$ cat config.mk
export PLATFORM = asap7
export DESIGN_NAME = uart_frame_tx
export DESIGN_NICKNAME = d
export VERILOG_FILES = /design/src/rtl/uart_frame_tx.sv
export SDC_FILE = /design/constraint.sdc
export NUM_CORES = 1
export LEC_CHECK = 0
export ABC_AREA = 1
export CAP_MARGIN = 20
export CORE_UTILIZATION = 44
export CORNER = WC
export DETAILED_ROUTE_END_ITERATION = 12
export DONT_BUFFER_PORTS = 1
export SYNTH_ARGS = -nofsm -noshare
export SYNTH_HDL_FRONTEND = slang
export SYNTH_SLANG_ARGS = --single-unit
$ cat constraint.sdc
# times in ps, capacitances in fF
create_clock -name clk -period 1260 [get_ports clk]
set_input_delay 63 -clock clk [delete_from_list [all_inputs] [get_ports clk]]
set_output_delay 63 -clock clk [all_outputs]
set_load 5 [all_outputs]
$ cat src/rtl/uart_frame_tx.sv
// -----------------------------------------------------------------------------
// uart_frame_tx
//
// Streams one 8x8x8 light-cube frame (512 bits, frame_cube_flat layout) out of
// a UART as a single packet: HEADER, 64 data bytes (byte 0 first), then an
// 8-bit additive checksum of the data bytes. Every byte goes out 8N1, LSB
// first, with no idle gap between bytes inside a packet.
//
// Parameters
//   BAUD_DIV        clock cycles per UART bit (2..65535)
//   HEADER          first byte of every packet
//
// Ports
//   clk             system clock
//   resetn          asynchronous active-low reset
//   en              enables acceptance of new frames
//   frame_cube_flat frame to send; byte i = frame_cube_flat[8*i+7:8*i]
//   frame_valid     a frame is offered
//   frame_ready     en && idle; a frame is accepted when valid && ready
//   tx              UART line, idle high (registered)
//   busy            high while a packet is in progress (registered)
//   done            one-cycle pulse after the last stop bit (registered)
// -----------------------------------------------------------------------------
module uart_frame_tx #(
  parameter int unsigned BAUD_DIV = 868,
  parameter logic [7:0]  HEADER   = 8'hA5
) (
  input  logic         clk,
  input  logic         resetn,
  input  logic         en,
  input  logic [511:0] frame_cube_flat,
  input  logic         frame_valid,
  output logic         frame_ready,
  output logic         tx,
  output logic         busy,
  output logic         done
);

  localparam logic [15:0] BAUD_LAST = 16'(BAUD_DIV - 1);
  localparam logic [6:0]  LAST_IDX  = 7'd65;  // checksum byte
  localparam logic [6:0]  CSUM_PREV = 7'd64;  // last data byte

  typedef enum logic [1:0] {
    IDLE  = 2'd0,
    START = 2'd1,
    DATA  = 2'd2,
    STOP  = 2'd3
  } state_t;

  state_t       state_q, state_d;
  logic [15:0]  baud_q, baud_d;
  logic [2:0]   bit_q, bit_d;
  logic [6:0]   idx_q, idx_d;
  logic [7:0]   csum_q, csum_d;
  logic [7:0]   byte_q, byte_d;    // byte being shifted out, bit 0 on the line
  logic [511:0] frame_q, frame_d;  // remaining data bytes, next byte in [7:0]
  logic         tx_q, tx_d;
  logic         busy_q, busy_d;
  logic         done_q, done_d;

  assign frame_ready = en && (state_q == IDLE);
  assign tx          = tx_q;
  assign busy        = busy_q;
  assign done        = done_q;

  always_ff @(posedge clk or negedge resetn) begin
    if (!resetn) begin
      state_q <= IDLE;
      baud_q  <= '0;
      bit_q   <= '0;
      idx_q   <= '0;
      csum_q  <= '0;
      byte_q  <= '0;
      frame_q <= '0;
      tx_q    <= 1'b1;
      busy_q  <= 1'b0;
      done_q  <= 1'b0;
    end else begin
      state_q <= state_d;
      baud_q  <= baud_d;
      bit_q   <= bit_d;
      idx_q   <= idx_d;
      csum_q  <= csum_d;
      byte_q  <= byte_d;
      frame_q <= frame_d;
      tx_q    <= tx_d;
      busy_q  <= busy_d;
      done_q  <= done_d;
    end
  end

  // tx is registered, so the line value for the next bit period is decided on
  // the same edge that moves the FSM into that period.
  always_comb begin
    state_d = state_q;
    baud_d  = baud_q;
    bit_d   = bit_q;
    idx_d   = idx_q;
    csum_d  = csum_q;
    byte_d  = byte_q;
    frame_d = frame_q;
    tx_d    = tx_q;
    busy_d  = busy_q;
    done_d  = 1'b0;

    unique case (state_q)
      IDLE: begin
        tx_d   = 1'b1;
        busy_d = 1'b0;
        if (frame_valid && frame_ready) begin
          state_d = START;
          frame_d = frame_cube_flat;
          byte_d  = HEADER;
          baud_d  = '0;
          bit_d   = '0;
          idx_d   = '0;
          csum_d  = '0;
          tx_d    = 1'b0;
          busy_d  = 1'b1;
        end
      end

      START: begin
        if (baud_q == BAUD_LAST) begin
          baud_d  = '0;
          bit_d   = '0;
          state_d = DATA;
          tx_d    = byte_q[0];
        end else begin
          baud_d = baud_q + 16'd1;
        end
      end

      DATA: begin
        if (baud_q == BAUD_LAST) begin
          baud_d = '0;
          if (bit_q == 3'd7) begin
            state_d = STOP;
            tx_d    = 1'b1;
          end else begin
            bit_d  = bit_q + 3'd1;
            byte_d = {1'b0, byte_q[7:1]};
            tx_d   = byte_q[1];
          end
        end else begin
          baud_d = baud_q + 16'd1;
        end
      end

      STOP: begin
        if (baud_q == BAUD_LAST) begin
          baud_d = '0;
          if (idx_q < LAST_IDX) begin
            idx_d   = idx_q + 7'd1;
            bit_d   = '0;
            state_d = START;
            tx_d    = 1'b0;
            if (idx_q == CSUM_PREV) begin
              // All 64 data bytes have been summed by now.
              byte_d = csum_q;
            end else begin
              byte_d  = frame_q[7:0];
              frame_d = {8'h00, frame_q[511:8]};
              csum_d  = csum_q + frame_q[7:0];
            end
          end else begin
            state_d = IDLE;
            tx_d    = 1'b1;
            busy_d  = 1'b0;
            done_d  = 1'b1;
          end
        end else begin
          baud_d = baud_q + 16'd1;
        end
      end

      default: begin
        state_d = IDLE;
      end
    endcase
  end

endmodule

$ cat asap7_excerpts/config.mk
# Excerpt of asap7/config.mk
# A value set with ?= is a default, which the design's own settings replace.
export DONT_USE_CELLS          = *x1p*_ASAP7* *xp*_ASAP7*
export DONT_USE_CELLS          += SDF* ICG*
export IO_PLACER_H             ?= M4
export IO_PLACER_V             ?= M5
export MIN_ROUTING_LAYER       ?= M2
export MIN_CLK_ROUTING_LAYER   ?= M4
export MAX_ROUTING_LAYER       ?= M7
$ cat asap7_excerpts/tech.lef
# Excerpt of asap7/lef/asap7_tech_1x_201209.lef
LAYER M2
  TYPE ROUTING ;
  DIRECTION HORIZONTAL ;
  WIDTH 0.018 ;
  PITCH 0.045 0.036 ;
END M2
LAYER M3
  TYPE ROUTING ;
  DIRECTION VERTICAL ;
  PITCH 0.036 ;
  WIDTH 0.018 ;
END M3
LAYER M4
  TYPE ROUTING ;
  DIRECTION HORIZONTAL ;
  PITCH 0.048 ;
  WIDTH 0.024 ;
END M4
LAYER M5
  TYPE ROUTING ;
  DIRECTION VERTICAL ;
  PITCH 0.048 ;
  WIDTH 0.024 ;
END M5
LAYER M6
  TYPE ROUTING ;
  DIRECTION HORIZONTAL ;
  PITCH 0.064 ;
  WIDTH 0.032 ;
END M6
LAYER M7
  TYPE ROUTING ;
  DIRECTION VERTICAL ;
  PITCH 0.064 ;
  WIDTH 0.032 ;
  TYPE ROUTING ;
  DIRECTION VERTICAL ;
END M7
# Excerpt of asap7/lef/asap7sc7p5t_28_R_1x_220121a.lef
SITE asap7sc7p5t
  CLASS CORE ;
  SIZE 0.054 BY 0.270 ;
END asap7sc7p5t
$ cat asap7_excerpts/setRC.tcl
# Excerpt of asap7/setRC.tcl
# Resistance in kohm and capacitance in fF, per um of wire. Final timing uses extracted values instead.
set_layer_rc -layer M2 -resistance 4.62311E-02 -capacitance 1.84542E-01
set_layer_rc -layer M3 -resistance 3.63251E-02 -capacitance 1.53955E-01
set_layer_rc -layer M4 -resistance 2.03083E-02 -capacitance 1.89434E-01
set_layer_rc -layer M5 -resistance 1.93005E-02 -capacitance 1.71593E-01
set_layer_rc -layer M6 -resistance 1.18619E-02 -capacitance 1.76146E-01
set_layer_rc -layer M7 -resistance 1.25311E-02 -capacitance 1.47030E-01
set_wire_rc -signal -resistance 3.23151E-02 -capacitance 1.73323E-01
set_wire_rc -clock -resistance 5.13971E-02 -capacitance 1.44549E-01
$ cat asap7_excerpts/cells.lib
/* Parts of the Liberty data used for synthesis and timing (excerpt, values as in the source). It
   holds, for a selection of cell families, the type with the most instances after synthesis of run
   1. Some cells of the worst setup path after layout of run 1 are included. Delay tables are given
   for some arcs of that path, cut to the rows and columns near its slews and loads. Of an arc's
   conditions, only those that set its delay on the path are kept. The other tables are samples, cut
   to their first index points. Units and nominal conditions, the same in each file, are given once.
   Everything else is left out. */
/* asap7/lib/NLDM/asap7sc7p5t_INVBUF_RVT_SS_nldm_220122.lib.gz */
library (asap7sc7p5t_INVBUF_RVT_SS_nldm_211120) {
  delay_model : table_lookup;
  capacitive_load_unit (1,ff);
  leakage_power_unit : "1pW";
  time_unit : "1ps";
  voltage_unit : "1V";
  nom_temperature : 100;
  nom_voltage : 0.63;
  operating_conditions (PVT_0P63V_100C) {
    process : 1;
    temperature : 100;
    voltage : 0.63;
  }
  lu_table_template (delay_template_7x7_x1) {
    variable_1 : input_net_transition;
    variable_2 : total_output_net_capacitance;
  }
  cell (BUFx6f_ASAP7_75t_R) {
    area : 0.1458;
    pin (Y) {
      direction : output;
      function : "A";
      timing () {
        related_pin : "A";
        timing_sense : positive_unate;
        timing_type : combinational;
        cell_rise (delay_template_7x7_x1) {
          index_1 ("160, 320");
          index_2 ("23.04, 46.08");
          values ( \
            "79.146, 104.113", \
            "97.9026, 122.668" \
          );
        }
      }
    }
    pin (A) {
      direction : input;
      capacitance : 1.11924;
    }
  }
}
/* asap7/lib/NLDM/asap7sc7p5t_OA_RVT_SS_nldm_211120.lib.gz */
library (asap7sc7p5t_OA_RVT_SS_nldm_211120) {
  lu_table_template (delay_template_7x7_x1) {
    variable_1 : input_net_transition;
    variable_2 : total_output_net_capacitance;
  }
  power_lut_template (power_template_7x7_x1) {
    variable_1 : input_transition_time;
    variable_2 : total_output_net_capacitance;
  }
  cell (OAI21x1_ASAP7_75t_R) {
    area : 0.11664;
    leakage_power () {
      value : 1909.21;
    }
    pin (Y) {
      direction : output;
      function : "(!A1 * !A2) + (!B)";
      timing () {
        related_pin : "B";
        timing_sense : negative_unate;
        timing_type : combinational;
        when : "(!A1 * A2)";
        cell_rise (delay_template_7x7_x1) {
          index_1 ("40, 80, 160");
          index_2 ("0.72, 1.44, 2.88");
          values ( \
            "17.3281, 21.4782, 27.9025", \
            "22.5273, 28.4069, 37.5461", \
            "29.4795, 37.3772, 49.853" \
          );
        }
      }
      internal_power () {
        related_pin : "B";
        when : "(!A1 * A2)";
        rise_power (power_template_7x7_x1) {
          index_1 ("5, 10");
          index_2 ("0.72, 1.44");
          values ( \
            "0.260313, 0.26357", \
            "0.255686, 0.258936" \
          );
        }
      }
    }
    pin (A1) {
      direction : input;
      capacitance : 1.02824;
    }
    pin (A2) {
      direction : input;
      capacitance : 0.874367;
    }
    pin (B) {
      direction : input;
      capacitance : 1.16756;
    }
  }
}
/* asap7/lib/NLDM/asap7sc7p5t_SEQ_RVT_SS_nldm_220123.lib */
library (asap7sc7p5t_SEQ_RVT_SS_nldm_220123) {
  power_lut_template (passive_power_template_7x1) {
    variable_1 : input_transition_time;
  }
  cell (DFFASRHQNx1_ASAP7_75t_R) {
    area : 0.37908;
    leakage_power () {
      value : 4004.39;
    }
    pin (QN) {
      direction : output;
      function : "IQN";
    }
    pin (CLK) {
      direction : input;
      capacitance : 0.433982;
      internal_power () {
        when : "(!D * !RESETN * !SETN * !QN)";
        rise_power (passive_power_template_7x1) {
          index_1 ("5, 10, 20");
          values ( \
            "0.212268, 0.210696, 0.208206" \
          );
        }
      }
    }
    pin (D) {
      direction : input;
      capacitance : 0.527811;
    }
    pin (RESETN) {
      direction : input;
      capacitance : 0.704025;
    }
    pin (SETN) {
      direction : input;
      capacitance : 1.02641;
    }
    ff (IQN,IQNN) {
      clear : "!SETN";
      clocked_on : "CLK";
      next_state : "!D";
      preset : "!RESETN";
    }
  }
}
/* asap7/lib/NLDM/asap7sc7p5t_SIMPLE_RVT_SS_nldm_211120.lib.gz */
library (asap7sc7p5t_SIMPLE_RVT_SS_nldm_211120) {
  lu_table_template (delay_template_7x7_x1) {
    variable_1 : input_net_transition;
    variable_2 : total_output_net_capacitance;
  }
  cell (AND3x1_ASAP7_75t_R) {
    area : 0.08748;
    pin (Y) {
      direction : output;
      function : "(A * B * C)";
      timing () {
        related_pin : "A";
        timing_sense : positive_unate;
        timing_type : combinational;
        cell_rise (delay_template_7x7_x1) {
          index_1 ("80, 160, 320");
          index_2 ("2.88, 5.76, 11.52");
          values ( \
            "67.7861, 86.8712, 123.962", \
            "81.1003, 100.238, 137.65", \
            "100.73, 120.083, 157.588" \
          );
        }
      }
    }
    pin (A) {
      direction : input;
      capacitance : 0.548668;
    }
    pin (B) {
      direction : input;
      capacitance : 0.511133;
    }
    pin (C) {
      direction : input;
      capacitance : 0.510343;
    }
  }
  cell (NAND2x1_ASAP7_75t_R) {
    area : 0.08748;
    leakage_power () {
      value : 1019.9;
    }
    pin (Y) {
      direction : output;
      function : "(!A) + (!B)";
      timing () {
        related_pin : "B";
        timing_sense : negative_unate;
        timing_type : combinational;
        cell_fall (delay_template_7x7_x1) {
          index_1 ("160, 320");
          index_2 ("1.44, 2.88, 5.76");
          values ( \
            "38.0318, 53.0942, 75.6394", \
            "47.8183, 68.7592, 99.8869" \
          );
        }
      }
    }
    pin (A) {
      direction : input;
      capacitance : 0.924899;
    }
    pin (B) {
      direction : input;
      capacitance : 0.924444;
    }
  }
}
## Word-level counts from Yosys, hierarchy flattened

Cells that the tools add are included.

- Flip-flop bits (word level): 559
- Input port bits: 516
- Output and inout bits: 4

- $add $sub $neg: 4
- Order comparisons: 1
- Eq/ne operators: 15
- Muxes and demuxes: 51
- Reduce and logical (&&, ||, !) cells: 13

Operators by type and width:

| kind | count |
|---|---|
| two-way mux 512 bit | 4 |
| one-hot mux 512 bit (2 select lines) | 1 |
| two-way mux 8 bit | 10 |
| two-way mux 16 bit | 2 |
| one-hot mux 16 bit (2 select lines) | 1 |
| one-hot mux 8 bit (3 select lines) | 1 |
| two-way mux 7 bit | 3 |
| two-way mux 3 bit | 6 |
| adder 16 x 1 -> 16 bit (second input constant) | 1 |
| == test 16 x 10 -> 1 bit (second input constant) | 1 |
| != test 2 bit (second input constant) | 8 |
| one-hot mux 8 bit (2 select lines) | 1 |
| one-hot mux 7 bit (2 select lines) | 1 |
| two-way mux 1 bit | 12 |
| one-hot mux 3 bit (4 select lines) | 1 |
| AND reduction 6 bit | 2 |
| two-way mux 2 bit | 5 |
| AND reduction 5 bit | 2 |
| adder 8 bit | 1 |
| one-hot mux 2 bit (4 select lines) | 1 |
| adder 7 x 1 -> 7 bit (second input constant) | 1 |
| == test 7 bit (second input constant) | 1 |
| < comparator 7 bit (second input constant) | 1 |
| AND reduction 3 bit | 2 |
| other kinds (13) | 15 |

## Logic depth before layout (Yosys ltp)

Gate-level depths: netlist of run 1.

- Depth after elaboration: 5
- Depth in mapped cells: 11
- Mapped depth without buffers: 9

## Least setup slack after synthesis of run 1

No wires, ideal clock.

- Path kind: flip-flop to flip-flop
- From: register baud_q[13]
- To: register frame_q[205]
- Setup time: 38.7 ps
- Arrival: 439.8 ps
- Required time: 1221.3 ps
- Slack: 781.5 ps
- Stages on the path, launching flop included: 12
- Buffers on the path: 4
- Clock period less this slack: 478.5 ps
- Cells stage by stage: DFFASRHQNx1 NAND2x1 NOR2x1 NAND2x1 INVx1 NAND3x1 AOI21x1 BUFx3 BUFx6f BUFx6f BUFx4f OAI21x1

- Word-level cells in the longest chain between the ends: 3

Ends and longest elaborated chain:

| item | RTL line | text |
|---|---|---|
| start: declaration | 51 | `logic [15:0] baud_q, baud_d;` |
| start signal: assignment | 80 | `baud_q <= baud_d;` |
| == test 16 x 10 -> 1 bit | 151 | `if (baud_q == BAUD_LAST) begin` |
| != test 2 bit (no line) | - |  |
| AND reduction 5 bit (no line) | - |  |
| end signal: assignment | 85 | `frame_q <= frame_d;` |
| end: declaration | 56 | `logic [511:0] frame_q, frame_d;` |

No other way between the ends.
A chain may end at the register's enable or synchronous reset.

## Worst setup path in the final report of run 1

- From: register state_q[1]
- To: register frame_q[55]

- Word-level cells in the longest chain between the ends: 5
- Elaborated cells between the ends (all ways): 11
- Classes of those cells: 5 x eq/ne; 1 x mux; 5 x reduce/logical

Ends and longest elaborated chain:

| item | RTL line | text |
|---|---|---|
| start: declaration | 50 | `state_t state_q, state_d;` |
| start signal: assignment | 79 | `state_q <= state_d;` |
| logical NOT 2 bit | 61 | `assign frame_ready = en && (state_q == IDLE);` |
| logical AND 1 bit | 61 |  |
| via frame_ready | 33 | `output logic frame_ready,` |
| logical AND 1 bit | 110 | `if (frame_valid && frame_ready) begin` |
| != test 2 x 1 -> 1 bit (no line) | - |  |
| AND reduction 5 bit (no line) | - |  |

The timed path passes the listed nets, and every way through them passes these cells.

## The excerpt's cells in the synthesized netlist of run 1

Instances and area:

| library cell | count | total area (µm²) |
|---|---|---|
| NAND2x1 | 567 | 49.601 |
| DFFASRHQNx1 | 559 | 211.906 |
| OAI21x1 | 553 | 64.502 |
| BUFx6f | 16 | 2.333 |
| AND3x1 | 9 | 0.787 |
| other types (26) | 1480 | 128.435 |
| all cells | 3184 | 457.564 |

## Slew, load and delay along the final worst setup path of run 1

With extracted wires. A load is pins plus wire; the timer also models wire resistance, so a delay can differ from the table's value at that load.

- Path kind: flip-flop to flip-flop
- Clock arrival at the launching flip-flop: 134.8 ps

Arcs:

| library cell | pins | edges | wire delay to the input (ps) | slew at the input (ps) | load capacitance (fF) | arc delay (ps) |
|---|---|---|---|---|---|---|
| DFFASRHQNx1 | CLK->QN | rise->rise | 0.0 | 23.2 | 8.61 | 144.9 |
| AND3x1 | A->Y | rise->rise | 0.5 | 144.4 | 7.93 | 111.0 |
| NAND2x2 | B->Y | rise->fall | 0.5 | 126.4 | 23.31 | 91.4 |
| AOI21x1 | A1->Y | fall->rise | 7.9 | 143.1 | 12.45 | 121.6 |
| BUFx6f | A->Y | rise->rise | 5.0 | 203.1 | 24.82 | 80.9 |
| BUFx5 | A->Y | rise->rise | 4.7 | 76.6 | 70.86 | 121.3 |
| NAND2x1 | B->Y | rise->fall | 37.9 | 260.0 | 1.54 | 45.4 |
| OAI21x1 | B->Y | fall->rise | 0.2 | 63.2 | 0.97 | 22.1 |

- Arrival: 930.2 ps
- Required time: 1351.6 ps
- Slack: 421.4 ps

==> metrics.txt, run 1 <==
Cell Pwr Density=around 1200 mW/mm^2; M2 Track Usage GR=about a quarter; DRC=0; FMAX=approximately 1200 MHz; Tcrit/Tclk final=about two thirds; cts bufs inserted=36; M3 GRT Util=roughly 18%; antenna-violating nets left=0; die width=34.2 um; number of fill cells=roughly 5700; Starting Density=between 40 and 50%; share of cells above drive strength 1=between 20% and 30%; clock transition at the registers of the reported paths=23 ps; RSZ-0062 raised after global routing=no; clock buffer depth=3; Diodes inserted=0; first-pass GRT wire length=approximately 15000 um; Slew @ Worst Pin=416 ps; Sw Pwr=between 150 and 200 uW; post-CTS setup buffers=0; total power after layout=655 uW; Cell variety after synth=31; Hold Crit Class=input pin to register; Pre-Repair DR Iteration Count=4; Syn. warnings=1; main combinational cell family by area after synthesis=compound AO/OA/AOI/OAI gates; post-synthesis cell count=3184; logic gate share of total power=a little over an eighth; mapped cell area=458 um^2; Internal=~460 uW; Lkg Pwr=6.23 uW; via count=approximately 33000; GR Overflow Total=0; peak supply drop=roughly 1100 uV; Ports=520; kind of start point of the critical path=register; setup violators final=0; total track usage=slightly below 10%; CTS tree=done; Routed WL per cell=approximately 2 um; hold buffers post-CTS=783; max-slew violation count=119; HPWL after detailed placement=around 6800 um; DR vias/cell=roughly 6.7; Die ar.=approximately 0.0012 mm^2; CP endpoint kind=register; # clock sinks=approximately 560; largest net degree at the start of global routing=~200; DP Cell Count=about 3800; ys flop type=DFFASRHQNx1; drt total wl=around 10000 um; CP Class=register to register; core area=0.00103 mm^2; failing checks=max-slew violations; grt M4 use=4.24%; xor and xnor area share after synthesis=0.421%; GP Congestion=~0.56; sequential share of the synthesized area=46.3%; post-synthesis compound-gate area fraction=around 26%; vias in the first global route=around 29000; ys async rst share=100%; fin util=around 55%; P&R area growth vs syn=24.1%; Final Hold Viols=0; skew final=approximately 13 ps; gr busiest metal=M2; clock root buffer=BUFx8; Critical Path RT=approximately 1400 ps; simple-gate share of the synthesized area=22.4%; violation count after the first detailed-route iteration=~1000; Slew HR=-30.0%; Setup TNS=0 ps; M2 WL=3820 um; register share of total power=between 30% and 40%; Die Y-Extent=34.2 um; WL M4=about 1100 um; Clock Latency Late Sink=between 100 and 150 ps; minimum clock period=around 840 ps; M3 wire length=approximately 4500 um; htree depth=2; Max Cap Viol=0; crit-path max FO=between 60 and 70; # port buffers=0; WP data arrival=930 ps; Clock Power Share=between 50% and 60%; adder-cell share of the synthesized area=less than 1%; Sw Share=29.2%; row cnt=between 100 and 150; Post-Layout Cell Count=4947; status=complete, but fails checks; number of synthesized register bits=~560; Total Nets Final=between 5000 and 6000; Syn Area/Cell=roughly 0.14 um^2
[power groups by stage]
stage | combinational (uW) | clock [uW] | sequential [uW]
floorplan | 33.7 | 0 | 232
global placement | 42.8 | 0 | 232
detailed placement | 42.6 | 0 | 232
CTS | 77.8 | 345 | 226
global route | 94.4 | 357 | 226
finish | 89.5 | 339 | 226
[cells in the final DEF (no fill, tap or decap), types with 2 or more instances in the layout]
cell type / count
BUFx2: 1058
NAND2x1: 567
DFFASRHQNx1: 559
TIEHIx1: 559
OAI21x1: 553
NOR2x1: 549
AO21x1: 520
INVx1: 76
BUFx16f: 32
AOI21x1: 28
AND2x2: 15
BUFx6f: 14
BUFx8: 12
BUFx5: 11
AND3x1: 9
XOR2x2: 9
OAI22x1: 9
BUFx10: 9
NAND3x1: 6
INVx4: 5
OA21x2: 5
AO32x1: 5
AOI22x1: 5
OR3x1: 4
BUFx3: 4
NAND2x2: 3
XNOR2x2: 3
BUFx24: 3
NOR2x2: 2
OR2x2: 2
NOR3x1: 2
AOI211x1: 2
[layout make-up]
cell class | instances | area (um^2) | share of cell area [%]
clock buffers | 55 | 14.1 | 2.49
clock inverters | 9 | 1.55 | 0.272
inverters | 77 | 3.41 | 0.601
multi-input cells | 2302 | 221 | 39.0
flip-flops and latches | 559 | 212 | 37.3
well taps | 298 | 8.69 | 1.53
tie cells | 559 | 24.5 | 4.31
repair buffers | 1088 | 82.2 | 14.5
[flip-flops by register name, summed over array words and instances, names as in the netlist]
register  flops
frame_q     512
baud_q       16
byte_q        8
csum_q        8
idx_q         7
bit_q         3
state_q       2
busy          1
done          1
tx            1
[Yosys cell counts, types with 6 or more instances]
master       number  area (um^2)
AND3x1            9        0.787
NAND2x1         567         49.6
NAND3x1           6        0.962
DFFASRHQNx1     559          212
AO21x1          520         45.5
XOR2x2            9         1.44
OAI21x1         553         64.5
BUFx4f           25         2.92
AND2x2           15         1.31
NOR2x1          549         48.0
BUFx3            44         3.85
BUFx2           160         11.7
INVx1            77         3.37
BUFx6f           16         2.33
OAI22x1           9         1.31
AOI21x1          28         3.27
[critical path, cell delays in order (launching register included)]
cell and delay [ps]:
DFFASRHQNx1 145, AND3x1 111, NAND2x2 91, AOI21x1 122, BUFx6f 81, BUFx5 121, NAND2x1 45, OAI21x1 22
[kinds of logic after synthesis]
logic type,after synthesis
simple gates,1161
buf+inv,322
flops,559
fa+ha+maj,1
xor+xnor,12
compound gates,1128
other cells,1
[final timing paths]
check | startpoint | cells past startpoint | to | slack, ps
worst max register to register | state_q[1] | 7 | frame_q[55] | 421
worst min-delay path | frame_cube_flat[104] | 4 | frame_q[104] | 8
worst min register to register | frame_q[119] | 1 | frame_q[119] | 84
min in group asynchronous | resetn | 4 | frame_q[98] | 9
max in group asynchronous | resetn | 6 | frame_q[262] | 827
worst max-delay path | state_q[1] | 7 | frame_q[55] | 421
[metrics by stage]
stage          setup slack (ps)  cell area (um^2)  hold WS [ps]
2_1_floorplan               781               482          20.2
3_3_place_gp                446               476          40.4
3_5_place_dp                440               476          40.2
4_1_cts                     432               549         -44.1
5_1_grt                     387               568         0.355
6_report                    421               568          7.62
[per-layer routing]
layer / vias up / share of wire [%]
M7: - / 0
M6: 0 / 0
M5: 4 / 4.2
M4: 306 / 11
M3: 1704 / 46
M2: 18300 / 38
M1: 12800 / -
(Power assumes the default switching activity.)
==> run 2, diff against run 1 <==
==> constraint.sdc (replaced) <==
# times in ps, capacitances in fF
create_clock -name clk -period 710 [get_ports clk]
set_input_delay 35.5 -clock clk [delete_from_list [all_inputs] [get_ports clk]]
set_output_delay 35.5 -clock clk [all_outputs]
set_load 5 [all_outputs]
==> metrics.txt, run 2 (synthesized netlist as in run 1, its figures left out) <==
status=complete, but fails checks; failing checks=negative hold slack, max-slew violations; crit-path cells=NOR2x2 -> BUFx2 -> INVx4 -> BUFx6f -> NOR2x1 -> AO21x1 -> BUFx2 -> NAND2x1 -> BUFx2 -> OAI21x1 -> BUFx2; Critical Path RT=between 800 and 900 ps; Die Y-Extent=approximately 34 um; Pre-Repair DR Iteration Count=5; grt M4 use=approximately 5.0%; RSZ-0062 raised after global routing=no; FMAX=1450 MHz; CTS tree=done; HPWL after detailed placement=approximately 7100 um; WP data arrival=a little over 800 ps; max reg flops=between 500 and 600; DR vias/cell=between 6 and 7; total power after layout=approximately 1100 uW; CP Class=register to register; Final Hold Viols=44; Cell Pwr Density=between 1500 and 2000 mW/mm^2; Starting Density=44.2%; setup violators final=0; vias in the first global route=29500; peak supply drop=1700 uV; Max Cap Viol=0; total track usage=10.4%; Sw Share=29.1%; Reg2Reg Setup Slack=between 20 and 25 ps; GP Congestion=roughly 0.56; final hold slack=-56.7 ps; row cnt=roughly 120; Setup TNS=0 ps; clock buffer depth=3; kind of start point of the critical path=register; commonest non-fill, non-tap cell in the layout=BUFx2; GR Overflow Total=0; htree depth=2; Internal=802 uW; clock root buffer=BUFx8; Reg with most FFs=frame_q; Critical Path Most Common Cell=BUFx2; Tcrit/Tclk final=between 90% and 100%; violation count after the first detailed-route iteration=approximately 900; crit-path max FO=a little under 80; Clock Latency Late Sink=137 ps; CP max-delay cell=DFFASRHQNx1; Lkg Pwr=a little under 8 uW; Slew HR=-24.8%; number of fill cells=~5500; via count=between 30000 and 40000; clock transition at the registers of the reported paths=around 23 ps; antenna-violating nets left=0; gr busiest metal=M2; Largest regs=frame_q: 512 flops, baud_q: 16 flops; logic gate share of total power=between 10 and 15%; largest net degree at the start of global routing=approximately 140; critical path's top delay family=buffers and inverters; Clock Power Share=51.5%; CP endpoint kind=register; M3 GRT Util=about a fifth; cts bufs inserted=35; core area=around 0.0010 mm^2; Sw Pwr=approximately 330 uW; Routed WL per cell=1.90 um; most frequent cells in the layout=BUFx2 (1773), NAND2x1 (567), DFFASRHQNx1 (559), TIEHIx1 (559), OAI21x1 (553); WP buf/inv=6; max-slew violation count=52; Slew @ Worst Pin=approximately 400 ps; P&R area growth vs syn=36.1%; skew final=between 10 and 15 ps; die width=roughly 34 um; crit-path max cell delay=~130 ps; M2 Track Usage GR=24.3%; fin util=60.2%; DRC=0; minimum clock period=slightly below 700 ps; register share of total power=between 30% and 40%; Ports=520; Hold Crit Class=input pin to register; share of cells above drive strength 1=35.8%; # clock sinks=559; # port buffers=0; Diodes inserted=0; Die ar.=approximately 0.0012 mm^2; drt total wl=~11000 um; Total Nets Final=just under 6000; first-pass GRT wire length=between 15000 and 20000 um
==> run 2: power by group through the flow <==
stage / clock network, uW / logic, uW / registers, uW
finish: 588 / 153 / 401
global route: 619 / 162 / 400
CTS: 596 / 108 / 401
detailed placement: 0 / 73.3 / 410
global placement: 0 / 72.9 / 410
floorplan: 0 / 56.4 / 410
==> run 2: worst register-to-register path, delay by kind of cell (launching register included) <==
family                 cells  stage delay, ps
AO/OA/AOI/OAI              2              59
buffers and inverters      6             305
flip-flops                 1             129
AND/OR/NAND/NOR            3             184
==> run 2: what timing repair did <==
item,in CTS,in global routing
endpoints found under the setup margin,0,83
setup buffers,0,2
hold buffers,791,949
hold endpoints to repair,821,327
==> run 2: worst paths after layout <==
| check | from | depth (start not counted) | to |
|---|---|---|---|
| max | state_q[0] | 11 | frame_q[233] |
| min | frame_cube_flat[331] | 3 | frame_q[331] |
| max reg2reg | state_q[0] | 11 | frame_q[233] |
| min reg2reg | frame_q[340] | 1 | frame_q[340] |
| max in group asynchronous | resetn | 8 | frame_q[273] |
| min in group asynchronous | resetn | 5 | frame_q[127] |
==> run 2: cell type report <==
| class | instances | area, um^2 | area share, % |
|---|---|---|---|
| repair buffers | 1829 | 138 | 22.2 |
| tie cells | 559 | 24.5 | 3.93 |
| inverters | 77 | 3.41 | 0.548 |
| well taps | 298 | 8.69 | 1.40 |
| flip-flops and latches | 559 | 212 | 34.0 |
| clock buffers | 55 | 14.1 | 2.27 |
| multi-input cells | 2302 | 221 | 35.6 |
| clock inverters | 3 | 0.262 | 0.0421 |
==> run 2: through the flow <==
stage	std cells	setup slack (ps)	instance area, um^2
after global routing	5682	3.49	623
after detailed placement	3881	93.1	481
after floorplan	3742	231	482
after CTS	4730	9.32	553
final	5682	20.3	623
after global placement	3880	106	480
==> run 2: metal layers <==
layer / wire (um) / up-vias
M7: 0 / -
M1: - / 14200
M4: 1350 / 331
M6: 2 / 0
M2: 3880 / 20100
M5: 420 / 4
M3: 5130 / 2008
==> run 3, diff against run 2 <==
--- a/config.mk
+++ b/config.mk
@@ -11,6 +11,8 @@
 export CORNER = WC
 export DETAILED_ROUTE_END_ITERATION = 12
 export DONT_BUFFER_PORTS = 1
+export SETUP_SLACK_MARGIN = 50.0
+export SKIP_LAST_GASP = 1
 export SYNTH_ARGS = -nofsm -noshare
 export SYNTH_HDL_FRONTEND = slang
 export SYNTH_SLANG_ARGS = --single-unit
==> metrics.txt, run 3 (synthesized netlist as in run 1, its figures left out) <==
status=complete, but fails checks; failing checks=max-slew violations; M2 WL=about 4000 um; antenna-violating nets left=0; share of cells above drive strength 1=35.6%; drt total wl=between 10000 and 15000 um; area of the multi-input gates=roughly 220 um^2; htree depth=2; Post-Layout Cell Count=approximately 5700; vias in the first global route=roughly 29000; Final Hold Viols=0; first-pass GRT wire length=15800 um; Reg2Reg Setup Slack=slightly above 70 ps; WP data arrival=roughly 740 ps; core area=approximately 0.0010 mm^2; RR Startpoint=state_q[0]; Reg2Reg Depth=11; Die Y-Extent=~34 um; commonest non-fill, non-tap cell in the layout=BUFx2; FF/Latch Area=~210 um^2; total track usage=10.3%; Slew @ Worst Pin=roughly 330 ps; number of fill cells=approximately 5500; DP Cell Count=3881; kind of start point of the critical path=register; clock root buffer=BUFx8; Die ar.=around 0.0012 mm^2; row cnt=between 100 and 150; GP Congestion=roughly 0.56; # port buffers=0; violation count after the first detailed-route iteration=846; CP startpoint=state_q[0]; Total Nets Final=between 5000 and 6000; HPWL after detailed placement=roughly 7100 um; Tcrit/Tclk final=approximately nine tenths; Cell Pwr Density=about 1900 mW/mm^2; Diodes inserted=0; skew final=roughly 14 ps; Post-Place Cell Area=481 um^2; Max Cap Viol=0; peak supply drop=1630 uV; crit-path max FO=40; post-route cell area=approximately 620 um^2; WL M4=about 1300 um; Clock Latency Late Sink=between 100 and 150 ps; Reg with most FFs=frame_q; CP endpoint kind=register; GR Overflow Total=0; Hold Crit Class=input pin to register; FMAX=roughly 1600 MHz; minimum clock period=639 ps; via count=36700; Critical Path RT=812 ps; DR vias/cell=~6.5; M3 wire length=between 5000 and 6000 um; crit path to=frame_q[140]; FF-to-FF End=frame_q[140]; DRC=0; die width=between 30 and 40 um; clock transition at the registers of the reported paths=27 ps; cts bufs inserted=35; CTS tree=done; Lkg Pwr=roughly 7.4 uW; Setup TNS=0 ps; P&R area growth vs syn=35.7%; Largest regs=frame_q: 512 flops, baud_q: 16 flops; Starting Density=44.2%; max reg flops=512; clock buffer depth=3; setup violators final=0; max-slew violation count=21; Ports=520; RSZ-0062 raised after global routing=no; CP Class=register to register; Routed WL per cell=1.90 um; Slew HR=-3.63%; Pre-Repair DR Iteration Count=4; # clock sinks=between 500 and 600; most frequent cells in the layout=BUFx2 (1757), NAND2x1 (567), DFFASRHQNx1 (559), TIEHIx1 (559), OAI21x1 (553); largest net degree at the start of global routing=between 100 and 150
[run 3: final cells by class]
| type | count | share of cell area (%) |
|---|---|---|
| inverters | 77 | 0.549 |
| multi-input cells | 2302 | 35.7 |
| repair buffers | 1812 | 22.0 |
| clock inverters | 3 | 0.0423 |
| tie cells | 559 | 3.94 |
| clock buffers | 55 | 2.27 |
| well taps | 298 | 1.40 |
| flip-flops and latches | 559 | 34.1 |
[run 3: how the worst min path moves through the flow]
stage / startpoint / endpoint / slack [ps] / depth (start not counted)
finish: frame_cube_flat[42] / frame_q[42] / 5 / 6
detailed placement: resetn / frame_q[165] / 12 / 0
CTS: frame_cube_flat[10] / frame_q[10] / -73 / 3
floorplan: resetn / tx / -7 / 0
global placement: resetn / frame_q[165] / 12 / 0
global route: frame_cube_flat[395] / frame_q[395] / -0.9 / 6
[run 3: power breakdown]
part,leakage (uW),switching (uW),internal [uW],total (uW)
clock network,0.305,264,325,589
registers,1.02,0.0807,400,401
logic,6.07,73.3,90.2,170
[run 3: what timing repair did]
action | in CTS | in global routing
hold buffers | 789 | 932
setup endpoints to repair | 0 | 230
setup buffers | 0 | 5
endpoints found under the hold margin | 821 | 379
[run 3: critical path, stage by stage (launching register included)]
cell and delay (ps):
DFFASRHQNx1 116, NOR2x2 30, BUFx2 64, INVx4 55, BUFx6f 71, BUFx6f 75
AO21x1 43, BUFx2 28, NAND2x1 13, BUFx2 36, OAI21x1 11, BUFx2 32
[run 3: routing by layer]
metal	up-vias	share of wire [%]	GRT usage (%)
M5	4	3.5	3.11
M1	14200	-	-
M7	-	0	0
M4	321	12	4.57
M3	2040	48	18.9
M6	0	0	0
M2	20200	37	24.6
[run 3: per-stage QoR]
stage,util (%),hold WS [ps],setup slack [ps],power (uW)
floorplan,-,-7.34,231,467
global placement,46.4,12.3,106,483
detailed placement,46.5,12.2,93.1,484
CTS,53.4,-72.6,50.5,1110
global route,60.1,-0.907,44.3,1200
finish,60.1,4.53,71.3,1160
